`config.mk`:
```
export PLATFORM = asap7
export DESIGN_NAME = vo_timing_gen
export DESIGN_NICKNAME = d
export VERILOG_FILES = /design/src/rtl/vo_timing_gen.sv
export SDC_FILE = /design/constraint.sdc
export NUM_CORES = 1
export LEC_CHECK = 0
export BUFFER_PORTS_ARGS = -buffer_cell BUFx2_ASAP7_75t_R
export CAP_MARGIN = 10
export CORE_UTILIZATION = 62
export CORNER = WC
export DETAILED_ROUTE_END_ITERATION = 10
export MAX_ROUTING_LAYER = M5
export PLACE_DENSITY = 0.87
export SLEW_MARGIN = 20
export SYNTH_ARGS = -nofsm -noshare
export SYNTH_HDL_FRONTEND = slang
export SYNTH_SLANG_ARGS = --single-unit
```
`constraint.sdc`:
```
# times in ps, capacitances in fF
create_clock -name vo_clk -period 829 [get_ports vo_clk]
set_clock_uncertainty 15 [all_clocks]
set_input_delay 82.9 -clock vo_clk [delete_from_list [all_inputs] [get_ports vo_clk]]
set_output_delay 82.9 -clock vo_clk [all_outputs]
set_load 10 [all_outputs]
```
`src/rtl/vo_timing_gen.sv`:
```
// Video timing generator with two timing sets, a pause input, line and
// frame start strobes, and a configurable sync/blank output delay.
// The col/line counters are stage 0. The sync and blank outputs trail them
// by PIPE_DLY register stages.
module vo_timing_gen #(
  parameter int H_ACTIVE0 = 1920,
  parameter int H_FP0     = 88,
  parameter int H_SYNC0   = 44,
  parameter int H_BP0     = 148,
  parameter int H_POS0    = 1,
  parameter int V_ACTIVE0 = 1080,
  parameter int V_FP0     = 4,
  parameter int V_SYNC0   = 5,
  parameter int V_BP0     = 36,
  parameter int V_POS0    = 1,
  parameter int H_ACTIVE1 = 640,
  parameter int H_FP1     = 16,
  parameter int H_SYNC1   = 96,
  parameter int H_BP1     = 48,
  parameter int H_POS1    = 0,
  parameter int V_ACTIVE1 = 480,
  parameter int V_FP1     = 11,
  parameter int V_SYNC1   = 2,
  parameter int V_BP1     = 31,
  parameter int V_POS1    = 0,
  parameter int CNT_W     = 12,
  parameter int PIPE_DLY  = 1
) (
  input  logic             vo_clk,
  input  logic             vo_reset,
  input  logic             enable,
  input  logic             mode_sel,
  output logic             mode_active,
  output logic [CNT_W-1:0] col,
  output logic [CNT_W-1:0] line,
  output logic             line_start,
  output logic             frame_start,
  output logic             vo_hsync,
  output logic             vo_vsync,
  output logic             vo_blank_
);

  // Bounds are held one bit wider than the counters so that a sync pulse
  // ending exactly at 2^CNT_W can still be represented.
  localparam int BW  = CNT_W + 1;
  localparam int HT0 = H_ACTIVE0 + H_FP0 + H_SYNC0 + H_BP0;
  localparam int VT0 = V_ACTIVE0 + V_FP0 + V_SYNC0 + V_BP0;
  localparam int HT1 = H_ACTIVE1 + H_FP1 + H_SYNC1 + H_BP1;
  localparam int VT1 = V_ACTIVE1 + V_FP1 + V_SYNC1 + V_BP1;

  localparam logic HP0 = (H_POS0 != 0);
  localparam logic VP0 = (V_POS0 != 0);
  localparam logic HP1 = (H_POS1 != 0);
  localparam logic VP1 = (V_POS1 != 0);

  logic             mode_q, mode_d;
  logic [CNT_W-1:0] col_q, col_d;
  logic [CNT_W-1:0] line_q, line_d;

  logic [CNT_W-1:0] ht_m1, vt_m1;
  logic [BW-1:0]    h_act, hs_beg, hs_end;
  logic [BW-1:0]    v_act, vs_beg, vs_end;
  logic             hpos, vpos;

  logic             blank_p0, hs_p0, vs_p0;
  logic [PIPE_DLY-1:0] blank_q, hs_q, vs_q;

  // Select the timing set of the mode currently in use.
  always_comb begin
    ht_m1  = CNT_W'(HT0 - 1);
    vt_m1  = CNT_W'(VT0 - 1);
    h_act  = BW'(H_ACTIVE0);
    hs_beg = BW'(H_ACTIVE0 + H_FP0);
    hs_end = BW'(H_ACTIVE0 + H_FP0 + H_SYNC0);
    v_act  = BW'(V_ACTIVE0);
    vs_beg = BW'(V_ACTIVE0 + V_FP0);
    vs_end = BW'(V_ACTIVE0 + V_FP0 + V_SYNC0);
    hpos   = HP0;
    vpos   = VP0;
    if (mode_q) begin
      ht_m1  = CNT_W'(HT1 - 1);
      vt_m1  = CNT_W'(VT1 - 1);
      h_act  = BW'(H_ACTIVE1);
      hs_beg = BW'(H_ACTIVE1 + H_FP1);
      hs_end = BW'(H_ACTIVE1 + H_FP1 + H_SYNC1);
      v_act  = BW'(V_ACTIVE1);
      vs_beg = BW'(V_ACTIVE1 + V_FP1);
      vs_end = BW'(V_ACTIVE1 + V_FP1 + V_SYNC1);
      hpos   = HP1;
      vpos   = VP1;
    end
  end

  // Counter advance. The requested mode is adopted only on the frame-wrap
  // edge, so the counters are always in range for the new set.
  always_comb begin
    col_d  = col_q;
    line_d = line_q;
    mode_d = mode_q;
    if (enable) begin
      if (col_q < ht_m1) begin
        col_d = col_q + 1'b1;
      end else begin
        col_d = '0;
        if (line_q == vt_m1) begin
          line_d = '0;
          mode_d = mode_sel;
        end else begin
          line_d = line_q + 1'b1;
        end
      end
    end
  end

  // Counter and mode state.
  always_ff @(posedge vo_clk or posedge vo_reset) begin
    if (vo_reset) begin
      col_q  <= '0;
      line_q <= '0;
      mode_q <= 1'b0;
    end else begin
      col_q  <= col_d;
      line_q <= line_d;
      mode_q <= mode_d;
    end
  end

  // Stage 0: decode sync and blank from the counters using the active set.
  always_comb begin
    blank_p0 = ({1'b0, col_q} >= h_act) || ({1'b0, line_q} >= v_act);
    hs_p0    = (({1'b0, col_q} >= hs_beg) && ({1'b0, col_q} < hs_end)) ^ ~hpos;
    vs_p0    = (({1'b0, line_q} >= vs_beg) && ({1'b0, line_q} < vs_end)) ^ ~vpos;
  end

  // Output delay line. It shifts every cycle so that a pause shows up at the
  // pins as a held position, PIPE_DLY cycles later.
  always_ff @(posedge vo_clk or posedge vo_reset) begin
    if (vo_reset) begin
      blank_q <= '1;
      hs_q    <= {PIPE_DLY{~HP0}};
      vs_q    <= {PIPE_DLY{~VP0}};
    end else begin
      blank_q[0] <= blank_p0;
      hs_q[0]    <= hs_p0;
      vs_q[0]    <= vs_p0;
      for (int i = 1; i < PIPE_DLY; i++) begin
        blank_q[i] <= blank_q[i-1];
        hs_q[i]    <= hs_q[i-1];
        vs_q[i]    <= vs_q[i-1];
      end
    end
  end

  assign mode_active = mode_q;
  assign col         = col_q;
  assign line        = line_q;
  assign line_start  = enable && (col_q == '0);
  assign frame_start = enable && (col_q == '0) && (line_q == '0);
  assign vo_hsync    = hs_q[PIPE_DLY-1];
  assign vo_vsync    = vs_q[PIPE_DLY-1];
  assign vo_blank_   = ~blank_q[PIPE_DLY-1];

endmodule

```
# Word-level counts from Yosys, hierarchy flattened
# Cells that the tools add are included.
[totals] reg_bits=28 input_bits=4 out_inout_bits=30 word_cells=39
[classes] add_sub_neg=2 magnitude_cmp=7 eq_ne=1 muxes=10 n_bitwise=4 reduce_logical=9
[ops] operator="11-bit 2-to-1 mux" count=6
[ops] operator="12-bit by 13-bit greater-or-equal comparator with 1-bit output" count=4
[ops] operator="12-bit 2-to-1 mux" count=4
[ops] operator="12-bit by 13-bit < comparator with 1-bit output" count=2
[ops] operator="12-bit by 1-bit adder with 12-bit output, second input constant" count=2
[ops] operator="12-bit zero test" count=2
[ops] operator="12-bit equality test" count=1
[ops] operator="12-bit < comparator" count=1
[ops] operator="1-bit logical AND" count=4
[ops] operator="3-bit AND reduction" count=1
[ops] operator="1-bit NOT" count=2
[ops] operator="2-bit AND reduction" count=1
[ops] operator="1-bit bitwise XOR" count=2
[ops] operator="1-bit logical OR" count=1

# Logic depth before layout (Yosys ltp)
# Gate-level depths: netlist of the first run.
[logic_depth] word_depth=4 ltp_mapped=8 mapped_depth_nobuf=6

# Worst setup path before layout of the first run
# Ideal clock, no wire load.
[synth_path] kind="register to output" start="register col_q[2] (netlist: col[2])" end="output frame_start" t_arrival_ps=460.1 t_required_ps=731.1 path_slack_ps=271.0 path_stages_with_launch=5 n_path_buf=0 cell_sequence="DFFASRHQNx1 -> AND4x1 -> AND3x1 -> AND4x1 -> AND4x1"
[synth_via] elab_chain_cells=3
[synth_rtl] item="start: declaration" line_no="57" source="logic [CNT_W-1:0] col_q, col_d;"
[synth_rtl] item="start signal: assignment" line_no="122" source="col_q <= col_d;"
[synth_rtl] item="12-bit zero test"
[synth_rtl] item="1-bit logical AND"
[synth_rtl] item="via line_start" line_no="36" source="output logic line_start,"
[synth_rtl] item="1-bit logical AND" line_no="158" source="assign frame_start = enable && (col_q == '0) && (line_q == '0);"
[synth_rtl] item="end: declaration" line_no="37" source="output logic frame_start,"
# The timed path passes the listed nets, and every way through them passes these cells.

# Worst setup path after layout of the first run
[layout_path] start="register mode_q (netlist: mode_active)" end="register line_q[4] (netlist: line[4])"
[layout_via] elab_chain_cells=4 word_cells_on_any_way=7 classes_between="order compare: 1; eq/ne: 1; mux: 3; bitwise: 1; reduce/logical: 1"
[layout_rtl] item="start: declaration" line_no="56" source="logic mode_q, mode_d;"
[layout_rtl] item="start signal: assignment" line_no="124" source="mode_q <= mode_d;"
[layout_rtl] item="12-bit 2-to-1 mux" line_no="80" source="if (mode_q) begin"
[layout_rtl] item="12-bit < comparator" line_no="101" source="if (col_q < ht_m1) begin"
[layout_rtl] item="1-bit NOT (no line)"
[layout_rtl] item="2-bit AND reduction (no line)"
[layout_rtl] item="end signal: assignment" line_no="123" source="line_q <= line_d;"
[layout_rtl] item="end: declaration" line_no="58" source="logic [CNT_W-1:0] line_q, line_d;"
# Several ways; a longest one is shown, not always the timed one.
# A chain may end at the register's enable or synchronous reset.

==> impl_table.tex, run 1 <==
\begin{tabular}{lr}
\hline
Metric & Value \\
\hline
\multicolumn{2}{l}{\textbf{Clocking}} \\
\quad Cells resized by post-CTS repair & 0 \\
\quad Number of clock sinks & 28 \\
\quad Root Buffer & BUFx2\_ASAP7\_75t\_R \\
\quad Number of buffers inserted during clock tree synthesis & 3 \\
\quad \# Post-CTS Setup Buffers & 0 \\
\quad Htree depth & 1 \\
\quad Number of buffers inserted for hold repair after clock tree synthesis & 0 \\
\quad Insertion delay of the later-clocked pin in the worst-skew pair & 82 ps \\
\quad Post-CTS clock slew at the launch and capture registers of the worst setup and hold paths & 80 ps \\
\quad Maximum buffer depth of the clock tree & 2 \\
\quad Clock tree from TritonCTS & done \\
\multicolumn{2}{l}{\textbf{Timing}} \\
\quad Final Worst Setup Slack & 191 ps \\
\quad Setup-failing EPs final & 0 \\
\quad Total negative slack & 0 ps \\
\quad Post-route clock period utilization & 77.0\% \\
\quad Highest achievable clock rate & 1570 MHz \\
\quad Measured slew at the worst slew-check pin & 196 ps \\
\quad Worst rel slew slack & 38.7\% \\
\quad RSZ-0062 raised after global routing & false \\
\quad Post-layout minimum cycle time & 638 ps \\
\quad Hold violation total from the final report & 0 \\
\quad Final number of max-transition violations & 0 \\
\multicolumn{2}{l}{\textbf{GRT}} \\
\quad Total routing resource utilization after global routing & 11.9\% \\
\quad GR M2 Demand/Resource & 22.3\% \\
\quad Layer carrying the most global-route usage & M2 \\
\quad Largest net degree at the start of global routing & 29 \\
\quad Global-route wire length before repair & 944 um \\
\quad Aggregate global routing overflow & 0 \\
\quad Via count of the first global-routing pass & 2,058 \\
\quad M3 Resource Use GR & 18.1\% \\
\quad Global Route M4 Usage & 1.78\% \\
\multicolumn{2}{l}{\textbf{Floorplan}} \\
\quad Die X & 8.91 um \\
\quad Floorplan die height & 8.91 um \\
\quad Initial core utilization & 64.0\% \\
\quad Ports & 34 \\
\quad Die outline area & 79.4 sq um \\
\quad Placement Rows & 25 \\
\quad Placeable core area & 46.3 sq um \\
\multicolumn{2}{l}{\textbf{Synth}} \\
\quad Sequential-to-total area share from yosys stat & 35.8\% \\
\quad Ranking of synthesized cells by area & DFFASRHQNx1\_ASAP7\_75t\_R, OR4x1\_ASAP7\_75t\_R, AO21x1\_ASAP7\_75t\_R \\
\quad Count of unique library cells instantiated by Yosys & 32 \\
\quad Count of state elements after synthesis & 28 \\
\quad Synthesized area divided by synthesized cell count & 0.128 sq um \\
\quad Post-synthesis instance total & 232 \\
\quad Syn. warnings & 1 \\
\quad Cell type contributing the most total cell area after synthesis & DFFASRHQNx1\_ASAP7\_75t\_R \\
\quad Yosys top cell area share & 35.8\% \\
\quad Post-Syn Area & 29.6 sq um \\
\multicolumn{2}{l}{\textbf{Run status}} \\
\quad Status & finished, final reports clean \\
\multicolumn{2}{l}{\textbf{Worst setup path}} \\
\quad Endpoint class of the critical path & register \\
\quad Worst Setup SP & mode\_active\$\_DFFE\_PP0P\_ \\
\quad Startpoint Class & register \\
\quad Reg-to-reg startpoint & mode\_active\$\_DFFE\_PP0P\_ \\
\quad Worst Path Arrival & 679 ps \\
\quad Classification of the worst setup path & register to register \\
\quad Critical path required time & 870 ps \\
\quad Largest fanout on the critical path & 22 \\
\multicolumn{2}{l}{\textbf{Layout}} \\
\quad Share of final-layout standard cells stronger than drive strength 1 & 29.3\% \\
\quad \# diodes & 0 \\
\quad Area of the multi-input gates & 15.9 sq um \\
\quad Layout filler cell count & 276 \\
\quad Fin nets & 285 \\
\quad Register area & 10.6 sq um \\
\quad Commonest cells after routing, fill and taps aside & BUFx2\_ASAP7\_75t\_R, INVx1\_ASAP7\_75t\_R, DFFASRHQNx1\_ASAP7\_75t\_R, TIEHIx1\_ASAP7\_75t\_R, AO21x1\_ASAP7\_75t\_R \\
\quad Area overhead of the layout relative to synthesis & 12.6\% \\
\quad Commonest non-fill, non-tap cell in the layout & BUFx2\_ASAP7\_75t\_R \\
\multicolumn{2}{l}{\textbf{Job}} \\
\quad MaxCap Viol Count & 0 \\
\multicolumn{2}{l}{\textbf{Power and ir drop}} \\
\quad Peak supply drop & 1040 uV \\
\quad Overall power after layout & 133 uW \\
\quad Power density over cell area & 3990 nW/um\^{}2 \\
\quad Leak Pwr & 342 nW \\
\multicolumn{2}{l}{\textbf{Drt}} \\
\quad Via count normalized by instance count & 7.21 \\
\quad Number of nets still failing antenna checks after routing & 0 \\
\quad Remaining routing DRC violations & 0 \\
\quad Wire length the detailed router placed on M2 & 209 um \\
\quad M4 routed wirelength & 78 um \\
\quad DR pass1 iterations & 3 \\
\quad Average routed wire per standard cell & 1.76 um \\
\quad Wire length reported by the detailed router & 582 um \\
\quad Vias after detailed routing & 2,380 \\
\quad Number of DRC violations after detailed-routing iteration 0 & 85 \\
\quad Detail Route M3 WL & 280 um \\
\multicolumn{2}{l}{\textbf{Place}} \\
\quad Gpl congestion & 0.594 \\
\quad Port Buf Inserts & 33 \\
\quad Pre-CTS worst setup slack & 213 ps \\
\quad Post-detailed-placement half-perimeter wirelength & 422 um \\
\multicolumn{2}{l}{\textbf{Hold path}} \\
\quad HP Class & input pin to async pin \\
\hline
\end{tabular}
## routing by layer
metal | vias up | part of all wire [%]
M7 | - | 0
M6 | 0 | 0
M5 | 0 | 2.4
M4 | 22 | 13
M3 | 218 | 48
M2 | 1269 | 36
M1 | 871 | -
## layout make-up
cell class,instances,share of cell area (%)
Clock inverter,1,0.218
Clock buffer,3,0.655
Sequential cell,28,31.8
Timing Repair Buffer,34,7.43
Multi-Input combinational cell,155,47.7
Tie cell,28,3.67
Tap cell,50,4.37
Inverter,31,4.15
## report_power, final
part | switching, mW | leakage [nW] | internal (mW)
sequential | 0.0127 | 66.9 | 0.0355
clock | 0.00992 | 3.89 | 0.00341
combinational | 0.0458 | 271 | 0.0255
total | 0.0684 | 342 | 0.0645
## synth_stat cells
| cell type | instances |
|---|---|
| AO221x1_ASAP7_75t_R | 3 |
| NAND2x1_ASAP7_75t_R | 12 |
| OA211x2_ASAP7_75t_R | 1 |
| OR5x1_ASAP7_75t_R | 7 |
| INVx2_ASAP7_75t_R | 1 |
| BUFx2_ASAP7_75t_R | 7 |
| XNOR2x2_ASAP7_75t_R | 7 |
| AND4x1_ASAP7_75t_R | 6 |
| OAI21x1_ASAP7_75t_R | 8 |
| XNOR2x1_ASAP7_75t_R | 2 |
| AOI21x1_ASAP7_75t_R | 3 |
| AND5x1_ASAP7_75t_R | 1 |
| INVx1_ASAP7_75t_R | 30 |
| AO21x1_ASAP7_75t_R | 16 |
| OR3x1_ASAP7_75t_R | 14 |
| NAND2x2_ASAP7_75t_R | 2 |
| TIEHIx1_ASAP7_75t_R | 1 |
| AND3x1_ASAP7_75t_R | 15 |
| AOI22x1_ASAP7_75t_R | 1 |
| OA21x2_ASAP7_75t_R | 11 |
| AO22x1_ASAP7_75t_R | 2 |
| NOR2x1_ASAP7_75t_R | 6 |
| BUFx6f_ASAP7_75t_R | 5 |
| AO21x2_ASAP7_75t_R | 1 |
| AO32x1_ASAP7_75t_R | 3 |
| BUFx3_ASAP7_75t_R | 5 |
| OR2x2_ASAP7_75t_R | 6 |
| DFFASRHQNx1_ASAP7_75t_R | 28 |
| OR4x1_ASAP7_75t_R | 14 |
| MAJx2_ASAP7_75t_R | 1 |
| AND2x2_ASAP7_75t_R | 12 |
| OA22x2_ASAP7_75t_R | 1 |
## through the flow
step                      util [%]  instance area (sq um)  std cells  hold slack (ps)
after global routing          72.1                   33.4        330             24.4
after detailed placement      71.5                   33.1        326              109
after CTS                     72.1                   33.4        330             21.4
final                         72.1                   33.4        330             18.4
after floorplan                  -                   30.8        259              100
after global placement        71.5                   33.1        326              108
## flip-flops by register name, indices dropped and copies added (netlist names)
name,count
blank_q,1
col,12
line,12
mode_active,1
vo_hsync,1
vo_vsync,1
## cell families after synthesis
group	after synthesis	share of synthesized area (%)
AND/OR/NAND/NOR	95	30.2
flip-flops	28	35.8
XOR/XNOR	9	4.97
AO/OA/AOI/OAI	50	18.1
other	1	0.148
adder cells (fa/ha/maj)	1	0.443
buffers and inverters	48	10.3
## critical path, stage by stage (launching register included)
cell                     delay, ps
DFFASRHQNx1_ASAP7_75t_R        159
INVx1_ASAP7_75t_R              102
OR5x1_ASAP7_75t_R               83
AO32x1_ASAP7_75t_R              59
AO21x2_ASAP7_75t_R              82
OR3x1_ASAP7_75t_R               61
XNOR2x2_ASAP7_75t_R             45
## worst paths after layout
check / endpoint / slack, ps / cells past startpoint
min reg2reg: col[6]$_DFFE_PP0P_ / 108 / 2
min: col[7]$_DFFE_PP0P_ / 18 / 2
max in group asynchronous: blank_q$_DFF_PP1_ / 678 / 2
min in group vo_clk: col[1]$_DFFE_PP0P_ / 34 / 3
max reg2reg: line[4]$_DFFE_PP0P_ / 191 / 6
max: line[4]$_DFFE_PP0P_ / 191 / 6
No activity file was read; power rests on OpenSTA's default activity.
==> run 2, diff against run 1 <==
ABC_AREA = 1   (was unset)
CORE_UTILIZATION = 54   (was 62)
PLACE_DENSITY = 0.79   (was 0.87)
clock period = 540 ps   (was 829 ps; I/O delays follow)
==> run 2 against run 1 <==
Worst setup slack lost 170 ps. Sequential share of layout area shrank 8.3 points. Utilization shrank 8.5 points. Non-clock buffer count grew 26. Die area grew 40%. Routed wire length grew 21%. Critical endpoint is now frame_start. Largest power group unchanged.
==> impl_table.tex, run 2 <==
\begin{tabular}{lr}
\hline
Metric & Value \\
\hline
\multicolumn{2}{l}{\textbf{Place}} \\
\quad Placed cell area & 43.2 sq um (+31\%) \\
\quad Port Buf Inserts & 33 (unchanged) \\
\quad Post-detailed-placement half-perimeter wirelength & 545 um (+29\%) \\
\quad Instance count after placement with tap cells included & 428 (+31\%) \\
\quad Gpl congestion & 0.610 (+2.7\%) \\
\quad Pre-CTS worst setup slack & 21.4 ps (-191 ps) \\
\multicolumn{2}{l}{\textbf{Layout}} \\
\quad Commonest cells after routing, fill and taps aside & BUFx2\_ASAP7\_75t\_R, NAND2x1\_ASAP7\_75t\_R, INVx1\_ASAP7\_75t\_R \\
\quad Layout filler cell count & 403 (+46\%) \\
\quad \# diodes & 0 (unchanged) \\
\quad Commonest non-fill, non-tap cell in the layout & BUFx2\_ASAP7\_75t\_R \\
\quad Share of final-layout standard cells stronger than drive strength 1 & 31.5\% (+2.3 points) \\
\quad Area overhead of the layout relative to synthesis & 14.5\% \\
\quad Fin area & 45.1 sq um (+35\%) \\
\quad Final std cells w/o fill & 452 (+37\%) \\
\quad Fin nets & 395 (+39\%) \\
\multicolumn{2}{l}{\textbf{Worst setup path}} \\
\quad Ordered list of cells on the worst path & INVx2 > OR3x1 > OR5x1 > NOR2x1 > BUFx2 \\
\quad Startpoint Class & register \\
\quad Worst Path Arrival & 452 ps (-227 ps) \\
\quad Gate family responsible for the most delay along the worst path & simple AND/OR/NAND/NOR gates \\
\quad Worst stage delay on the critical path & 126 ps (-33 ps) \\
\quad Critical-path top delay cell & DFFASRHQNx1\_ASAP7\_75t\_R \\
\quad Largest fanout on the critical path & 6 (-73\%) \\
\quad Critical path required time & 471 ps (-399 ps) \\
\quad Worst Setup SP & line[10]\$\_DFFE\_PP0P\_ \\
\quad Classification of the worst setup path & register to output pin \\
\quad Worst-case register-to-register setup slack & 54 ps (-136 ps) \\
\quad Worst path depth & 5 (-1) \\
\quad End of the worst register-to-register path & col[3]\$\_DFFE\_PP0P\_ \\
\quad Worst r2r path cells & 10 (+4) \\
\quad Endpoint class of the critical path & output pin \\
\quad Capture point of the worst path & frame\_start \\
\quad Reg-to-reg startpoint & mode\_active\$\_DFFE\_PP0P\_ \\
\quad Buffer and inverter count on the worst path & 2 (+1) \\
\multicolumn{2}{l}{\textbf{Power and ir drop}} \\
\quad Clock network fraction of total power & 7.9\% (-2.1 points) \\
\quad Overall power after layout & 316 uW (+140\%) \\
\quad Power density over cell area & 7010 nW/um\^{}2 (+76\%) \\
\quad Peak supply drop & 1770 uV (+71\%) \\
\quad Net Switching & 176 uW (+160\%) \\
\quad Cell Int Power & 140 uW (+120\%) \\
\quad Part of the total power dissipated in combinational logic & 67.4\% (+14 points) \\
\quad Sw Share & 55.7\% (+4.3 points) \\
\quad Leak Pwr & 513 nW (+50\%) \\
\quad Sequential Power Share & 24.7\% (-12 points) \\
\multicolumn{2}{l}{\textbf{Timing}} \\
\quad Total negative slack & 0 ps (unchanged) \\
\quad Final number of max-transition violations & 0 (unchanged) \\
\quad Final Worst Setup Slack & 19.3 ps (-171 ps) \\
\quad Post-layout minimum cycle time & 521 ps \\
\quad Setup-failing EPs final & 0 (unchanged) \\
\quad Hold violation total from the final report & 0 (unchanged) \\
\quad Highest achievable clock rate & 1920 MHz \\
\quad Post-route clock period utilization & 96.4\% \\
\quad Worst rel slew slack & 38.2\% (-0.48 points) \\
\quad Measured slew at the worst slew-check pin & 198 ps (+1.55 ps) \\
\quad RSZ-0062 raised after global routing & false \\
\multicolumn{2}{l}{\textbf{Synth}} \\
\quad Most instantiated cells after synthesis & NAND2x1\_ASAP7\_75t\_R, INVx1\_ASAP7\_75t\_R, OAI21x1\_ASAP7\_75t\_R \\
\quad Cell type contributing the most total cell area after synthesis & DFFASRHQNx1\_ASAP7\_75t\_R \\
\quad Ranking of synthesized cells by area & DFFASRHQNx1\_ASAP7\_75t\_R, NAND2x1\_ASAP7\_75t\_R, OAI21x1\_ASAP7\_75t\_R \\
\quad Post-synthesis instance total & 316 (+36\%) \\
\quad Count of state elements after synthesis & 28 (unchanged) \\
\quad Count of unique library cells instantiated by Yosys & 34 (+6.3\%) \\
\quad Dominant synthesized flop cell & DFFASRHQNx1\_ASAP7\_75t\_R \\
\quad Sequential-to-total area share from yosys stat & 26.9\% (-8.9 points) \\
\quad Cell with the most instances after synthesis & NAND2x1\_ASAP7\_75t\_R \\
\quad Post-Syn Area & 39.4 sq um (+33\%) \\
\quad Synthesized area divided by synthesized cell count & 0.125 sq um (-2.3\%) \\
\quad Yosys top cell area share & 26.9\% (-8.9 points) \\
\quad Post-synthesis async set-or-reset flop share & 100\% (unchanged) \\
\quad Syn. warnings & 1 (unchanged) \\
\multicolumn{2}{l}{\textbf{Clocking}} \\
\quad Number of clock sinks & 28 (unchanged) \\
\quad Number of buffers inserted during clock tree synthesis & 3 (unchanged) \\
\quad Insertion delay of the later-clocked pin in the worst-skew pair & 82 ps (about the same) \\
\quad Root Buffer & BUFx2\_ASAP7\_75t\_R \\
\quad Clock tree from TritonCTS & done \\
\quad Htree depth & 1 (unchanged) \\
\quad Post-CTS clock slew at the launch and capture registers of the worst setup and hold paths & 78 ps (-3 ps) \\
\quad Maximum buffer depth of the clock tree & 2 (unchanged) \\
\multicolumn{2}{l}{\textbf{Drt}} \\
\quad Number of DRC violations after detailed-routing iteration 0 & 48 (-44\%) \\
\quad Wire length reported by the detailed router & 706 um (+21\%) \\
\quad Vias after detailed routing & 2,684 (+13\%) \\
\quad Via count normalized by instance count & 5.94 (-18\%) \\
\quad Remaining routing DRC violations & 0 (unchanged) \\
\quad Number of nets still failing antenna checks after routing & 0 (unchanged) \\
\quad Average routed wire per standard cell & 1.56 um (-11\%) \\
\quad DR pass1 iterations & 4 (+1) \\
\multicolumn{2}{l}{\textbf{GRT}} \\
\quad Aggregate global routing overflow & 0 (unchanged) \\
\quad Largest net degree at the start of global routing & 29 (unchanged) \\
\quad Global-route wire length before repair & 1140 um (+21\%) \\
\quad Total routing resource utilization after global routing & 10.3\% (-1.6 points) \\
\quad Via count of the first global-routing pass & 2,462 (+20\%) \\
\multicolumn{2}{l}{\textbf{Hold path}} \\
\quad HP Class & input pin to register \\
\multicolumn{2}{l}{\textbf{Floorplan}} \\
\quad Placement Rows & 31 (+24\%) \\
\quad Ports & 34 (unchanged) \\
\quad Floorplan die height & 10.5 um (+18\%) \\
\quad Placeable core area & 71.0 sq um (+53\%) \\
\quad Die outline area & 111 sq um (+40\%) \\
\quad Initial core utilization & 55.6\% (-8.4 points) \\
\quad Die X & 10.5 um (+18\%) \\
\multicolumn{2}{l}{\textbf{Run status}} \\
\quad Status & finished, final reports clean \\
\multicolumn{2}{l}{\textbf{Job}} \\
\quad MaxCap Viol Count & 0 (unchanged) \\
\hline
\end{tabular}
run 2: worst min-delay path, delay by kind of cell:
family        cells  cell delay, ps
buf+inv           2              52
simple gates      2              37
run 2: cell type report:
| class | count | area (sq um) | share of cell area (%) |
|---|---|---|---|
| Multi-Input combinational cell | 216 | 23.9 | 52.9 |
| Clock buffer | 4 | 0.394 | 0.872 |
| Tie cell | 28 | 1.22 | 2.71 |
| Tap cell | 62 | 1.81 | 4.01 |
| Sequential cell | 28 | 10.6 | 23.5 |
| Inverter | 54 | 2.67 | 5.91 |
| Timing Repair Buffer | 60 | 4.56 | 10.1 |
run 2: through the flow:
stage	hold slack [ps]	utilization [%]
after global placement	85.9	60.9
after CTS	9.55	61.8
after global routing	5.92	63.6
after detailed placement	87.2	60.9
final	8.27	63.6
after floorplan	53.4	-
run 2: worst min-delay path by stage:
| stage | cells past startpoint | from | endpoint |
|---|---|---|---|
| after floorplan | 2 | mode_sel | mode_active$_DFFE_PP0P_ |
| after CTS | 4 | mode_sel | mode_active$_DFFE_PP0P_ |
| after global routing | 4 | mode_sel | mode_active$_DFFE_PP0P_ |
| after global placement | 3 | mode_sel | mode_active$_DFFE_PP0P_ |
| final | 4 | mode_sel | mode_active$_DFFE_PP0P_ |
| after detailed placement | 3 | mode_sel | mode_active$_DFFE_PP0P_ |
run 2: power groups by stage:
| stage | registers, mW | clock network (mW) | logic, mW |
|---|---|---|---|
| 3_3_place_gp | 0.0862 | 0 | 0.198 |
| 5_1_grt | 0.0799 | 0.0266 | 0.222 |
| 6_report | 0.0781 | 0.0250 | 0.213 |
| 2_1_floorplan | 0.0735 | 0 | 0.191 |
| 4_1_cts | 0.0833 | 0.0251 | 0.203 |
| 3_5_place_dp | 0.0865 | 0 | 0.199 |
run 2: logic make-up after synthesis:
kind of cell	synth area share [%]
other cells	0.111
flops	26.9
xor+xnor	6.14
simple gates	36.1
compound gates	18.3
buf+inv	12.4
run 2: repair_timing:
| item | in CTS | in global routing |
|---|---|---|
| endpoints found under the hold margin | 29 | 0 |
| setup buffers | 1 | 16 |
| endpoints found under the setup margin | 1 | 3 |
| hold buffers | 3 | 0 |
| pin swaps | 0 | 0 |
| gates resized for setup | 0 | 0 |
run 2: routing by layer:
metal | wire [um] | global-route usage, % | vias to the layer above
M6 | 0 | - | 0
M4 | 42 | 1.50 | 30
M3 | 356 | 15.6 | 110
M7 | 0 | - | -
M2 | 285 | 19.1 | 1449
M5 | 22 | 2.09 | 0
M1 | - | - | 1095
==> run 3, diff against run 2 <==
CORE_UTILIZATION = 60   (was 54)
HOLD_SLACK_MARGIN = 10.0   (was unset)
PLACE_DENSITY = 0.83   (was 0.79)
clock period = 550 ps   (was 540 ps; I/O delays follow)
==> run 3 against run 2 <==
Combinational power decreased by 4%. Largest cell class unchanged. Hold slack improved by 8.4 ps. Clock-buffer cell count decreased by 1. Utilization increased by 6.5 points. Sequential cell count unchanged. Sequential share of layout area increased by 0.52 points. Register-to-register slack about the same.
==> impl_table.tex, run 3 (same netlist as run 2, synthesis figures left out) <==
\begin{tabular}{lr}
\hline
Metric & Value \\
\hline
\multicolumn{2}{l}{\textbf{Place}} \\
\quad Port Buf Inserts & 33 (unchanged) \\
\quad Gpl congestion & 0.609 (-0.20\%) \\
\quad Instance count after placement with tap cells included & 421 (-1.6\%) \\
\quad Post-detailed-placement half-perimeter wirelength & 535 um (-1.9\%) \\
\multicolumn{2}{l}{\textbf{Drt}} \\
\quad Average routed wire per standard cell & 1.57 um (+0.34\%) \\
\quad Vias after detailed routing & 2,736 (+1.9\%) \\
\quad Number of nets still failing antenna checks after routing & 0 (unchanged) \\
\quad DR pass1 iterations & 3 (-1) \\
\quad Number of DRC violations after detailed-routing iteration 0 & 40 (-17\%) \\
\quad Via count normalized by instance count & 6.23 (+5.0\%) \\
\quad Remaining routing DRC violations & 0 (unchanged) \\
\quad Wire length reported by the detailed router & 688 um (-2.5\%) \\
\multicolumn{2}{l}{\textbf{Worst setup path}} \\
\quad Classification of the worst setup path & register to output pin \\
\quad Startpoint Class & register \\
\quad Ordered list of cells on the worst path & AND2x2 > NAND2x1 > OR5x1 > NOR2x1 > BUFx2 \\
\quad Endpoint class of the critical path & output pin \\
\quad Critical-path top delay cell & DFFASRHQNx1\_ASAP7\_75t\_R \\
\quad Largest fanout on the critical path & 6 (unchanged) \\
\quad End of the worst register-to-register path & mode\_active\$\_DFFE\_PP0P\_ \\
\quad Worst-case register-to-register setup slack & 53 ps (about the same) \\
\quad Reg-to-reg startpoint & col[10]\$\_DFFE\_PP0P\_ \\
\quad Worst r2r path cells & 11 (+1) \\
\quad Worst stage delay on the critical path & 139 ps (+14 ps) \\
\quad Critical path required time & 480 ps (+9 ps) \\
\quad Worst Path Arrival & 461 ps (+9 ps) \\
\multicolumn{2}{l}{\textbf{Clocking}} \\
\quad Number of clock sinks & 28 (unchanged) \\
\quad Number of buffers inserted during clock tree synthesis & 3 (unchanged) \\
\quad Root Buffer & BUFx2\_ASAP7\_75t\_R \\
\quad Htree depth & 1 (unchanged) \\
\quad Cells resized by post-CTS repair & 0 (unchanged) \\
\quad Post-CTS clock slew at the launch and capture registers of the worst setup and hold paths & 80 ps (+2 ps) \\
\quad Insertion delay of the later-clocked pin in the worst-skew pair & 81 ps (about the same) \\
\quad Maximum buffer depth of the clock tree & 2 (unchanged) \\
\quad Clock tree from TritonCTS & done \\
\multicolumn{2}{l}{\textbf{Floorplan}} \\
\quad Ports & 34 (unchanged) \\
\quad Initial core utilization & 62.6\% (+7.0 points) \\
\quad Placement Rows & 29 (-6.5\%) \\
\quad Placeable core area & 63.0 sq um (-11\%) \\
\quad Die X & 10.1 um (-4.2\%) \\
\quad Floorplan die height & 10.1 um (-4.2\%) \\
\quad Die outline area & 102 sq um (-8.2\%) \\
\multicolumn{2}{l}{\textbf{GRT}} \\
\quad Largest net degree at the start of global routing & 30 (+3.4\%) \\
\quad Total routing resource utilization after global routing & 11.2\% (+0.97 points) \\
\quad Aggregate global routing overflow & 0 (unchanged) \\
\quad Global-route wire length before repair & 1140 um (-0.18\%) \\
\quad Via count of the first global-routing pass & 2,530 (+2.8\%) \\
\multicolumn{2}{l}{\textbf{Timing}} \\
\quad Measured slew at the worst slew-check pin & 190 ps (-7.29 ps) \\
\quad Post-route clock period utilization & 96.5\% \\
\quad Total negative slack & 0 ps (unchanged) \\
\quad RSZ-0062 raised after global routing & false \\
\quad Final number of max-transition violations & 0 (unchanged) \\
\quad Post-layout minimum cycle time & 531 ps \\
\quad Worst rel slew slack & 40.5\% (+2.3 points) \\
\quad Hold violation total from the final report & 0 (unchanged) \\
\quad Highest achievable clock rate & 1880 MHz \\
\quad Setup-failing EPs final & 0 (unchanged) \\
\multicolumn{2}{l}{\textbf{Job}} \\
\quad MaxCap Viol Count & 0 (unchanged) \\
\multicolumn{2}{l}{\textbf{Layout}} \\
\quad Final std cells w/o fill & 439 (-2.9\%) \\
\quad Commonest non-fill, non-tap cell in the layout & NAND2x1\_ASAP7\_75t\_R \\
\quad Fin nets & 386 (-2.3\%) \\
\quad \# diodes & 0 (unchanged) \\
\quad Share of final-layout standard cells stronger than drive strength 1 & 29.9\% (-1.6 points) \\
\quad Commonest cells after routing, fill and taps aside & NAND2x1\_ASAP7\_75t\_R, BUFx2\_ASAP7\_75t\_R, INVx1\_ASAP7\_75t\_R \\
\quad Area overhead of the layout relative to synthesis & 12.0\% \\
\multicolumn{2}{l}{\textbf{Power and ir drop}} \\
\quad Power density over cell area & 6920 nW/um\^{}2 (-1.2\%) \\
\quad Leak Pwr & 493 nW (-4.0\%) \\
\quad Peak supply drop & 1710 uV (-3.2\%) \\
\multicolumn{2}{l}{\textbf{Run status}} \\
\quad Status & finished, final reports clean \\
\multicolumn{2}{l}{\textbf{Hold path}} \\
\quad HP Class & input pin to async pin \\
\hline
\end{tabular}
[run 3: changes by cell type in the layout (fill, tap and decap cells not counted)]
cell / previous run / this run
BUFx2_ASAP7_75t_R: 58 / 52
BUFx3_ASAP7_75t_R: 3 / 1
BUFx6f_ASAP7_75t_R: 2 / 1
BUFx8_ASAP7_75t_R: 1 / 0
INVx3_ASAP7_75t_R: 0 / 1
[run 3: critical path: cells and delay by family, from the launching register on]
family / cells / cell delay, ps
AND/OR/NAND/NOR: 4 / 180
flip-flops: 1 / 139
buffers and inverters: 1 / 59
[run 3: how the worst max path moves through the flow]
stage | cells after the start | to | start
after floorplan | 5 | frame_start | col[2]$_DFFE_PP0P_
after global placement | 9 | mode_active$_DFFE_PP0P_ | col[8]$_DFFE_PP0P_
after detailed placement | 9 | mode_active$_DFFE_PP0P_ | col[8]$_DFFE_PP0P_
after CTS | 6 | frame_start | col[8]$_DFFE_PP0P_
after global routing | 5 | frame_start | line[11]$_DFFE_PP0P_
final | 5 | frame_start | line[8]$_DFFE_PP0P_
[run 3: what timing repair did]
action / 4_1_cts / 5_1_grt
endpoints found under the hold margin: 29 / 0
setup endpoints to repair: 0 / 1
hold buffers: 4 / 0
setup buffers: 0 / 10
[run 3: power by group]
group	switching (mW)	internal (mW)
Combinational	0.134	0.0692
Clock	0.0153	0.00516
Sequential	0.0244	0.0572
[run 3: layout make-up]
type,instances,area (sq um)
clock buffers,3,0.219
clock inverters,1,0.0729
fillers,355,18.8
inverters,54,2.67
multi-input cells,216,23.9
flip-flops and latches,28,10.6
well taps,58,1.69
tie cells,28,1.22
repair buffers,51,3.81
[run 3: layer usage]
layer	global-route usage, %	routed length [um]
M7	-	0
M4	1.74	54
M5	2.16	17
M2	21.1	274
M3	16.9	341
M6	-	0
[run 3: per-stage QoR]
stage	util (%)	power, mW	setup WS [ps]	hold WS, ps	cell area [sq um]
floorplan	-	0.260	55.8	54.4	40.6
global placement	68.0	0.277	77.6	87.2	42.9
detailed placement	68.0	0.280	74.3	86.5	42.9
CTS	68.9	0.300	10.7	18.6	43.4
global route	70.1	0.316	2.98	19.6	44.2
finish	70.1	0.306	19.0	16.7	44.2
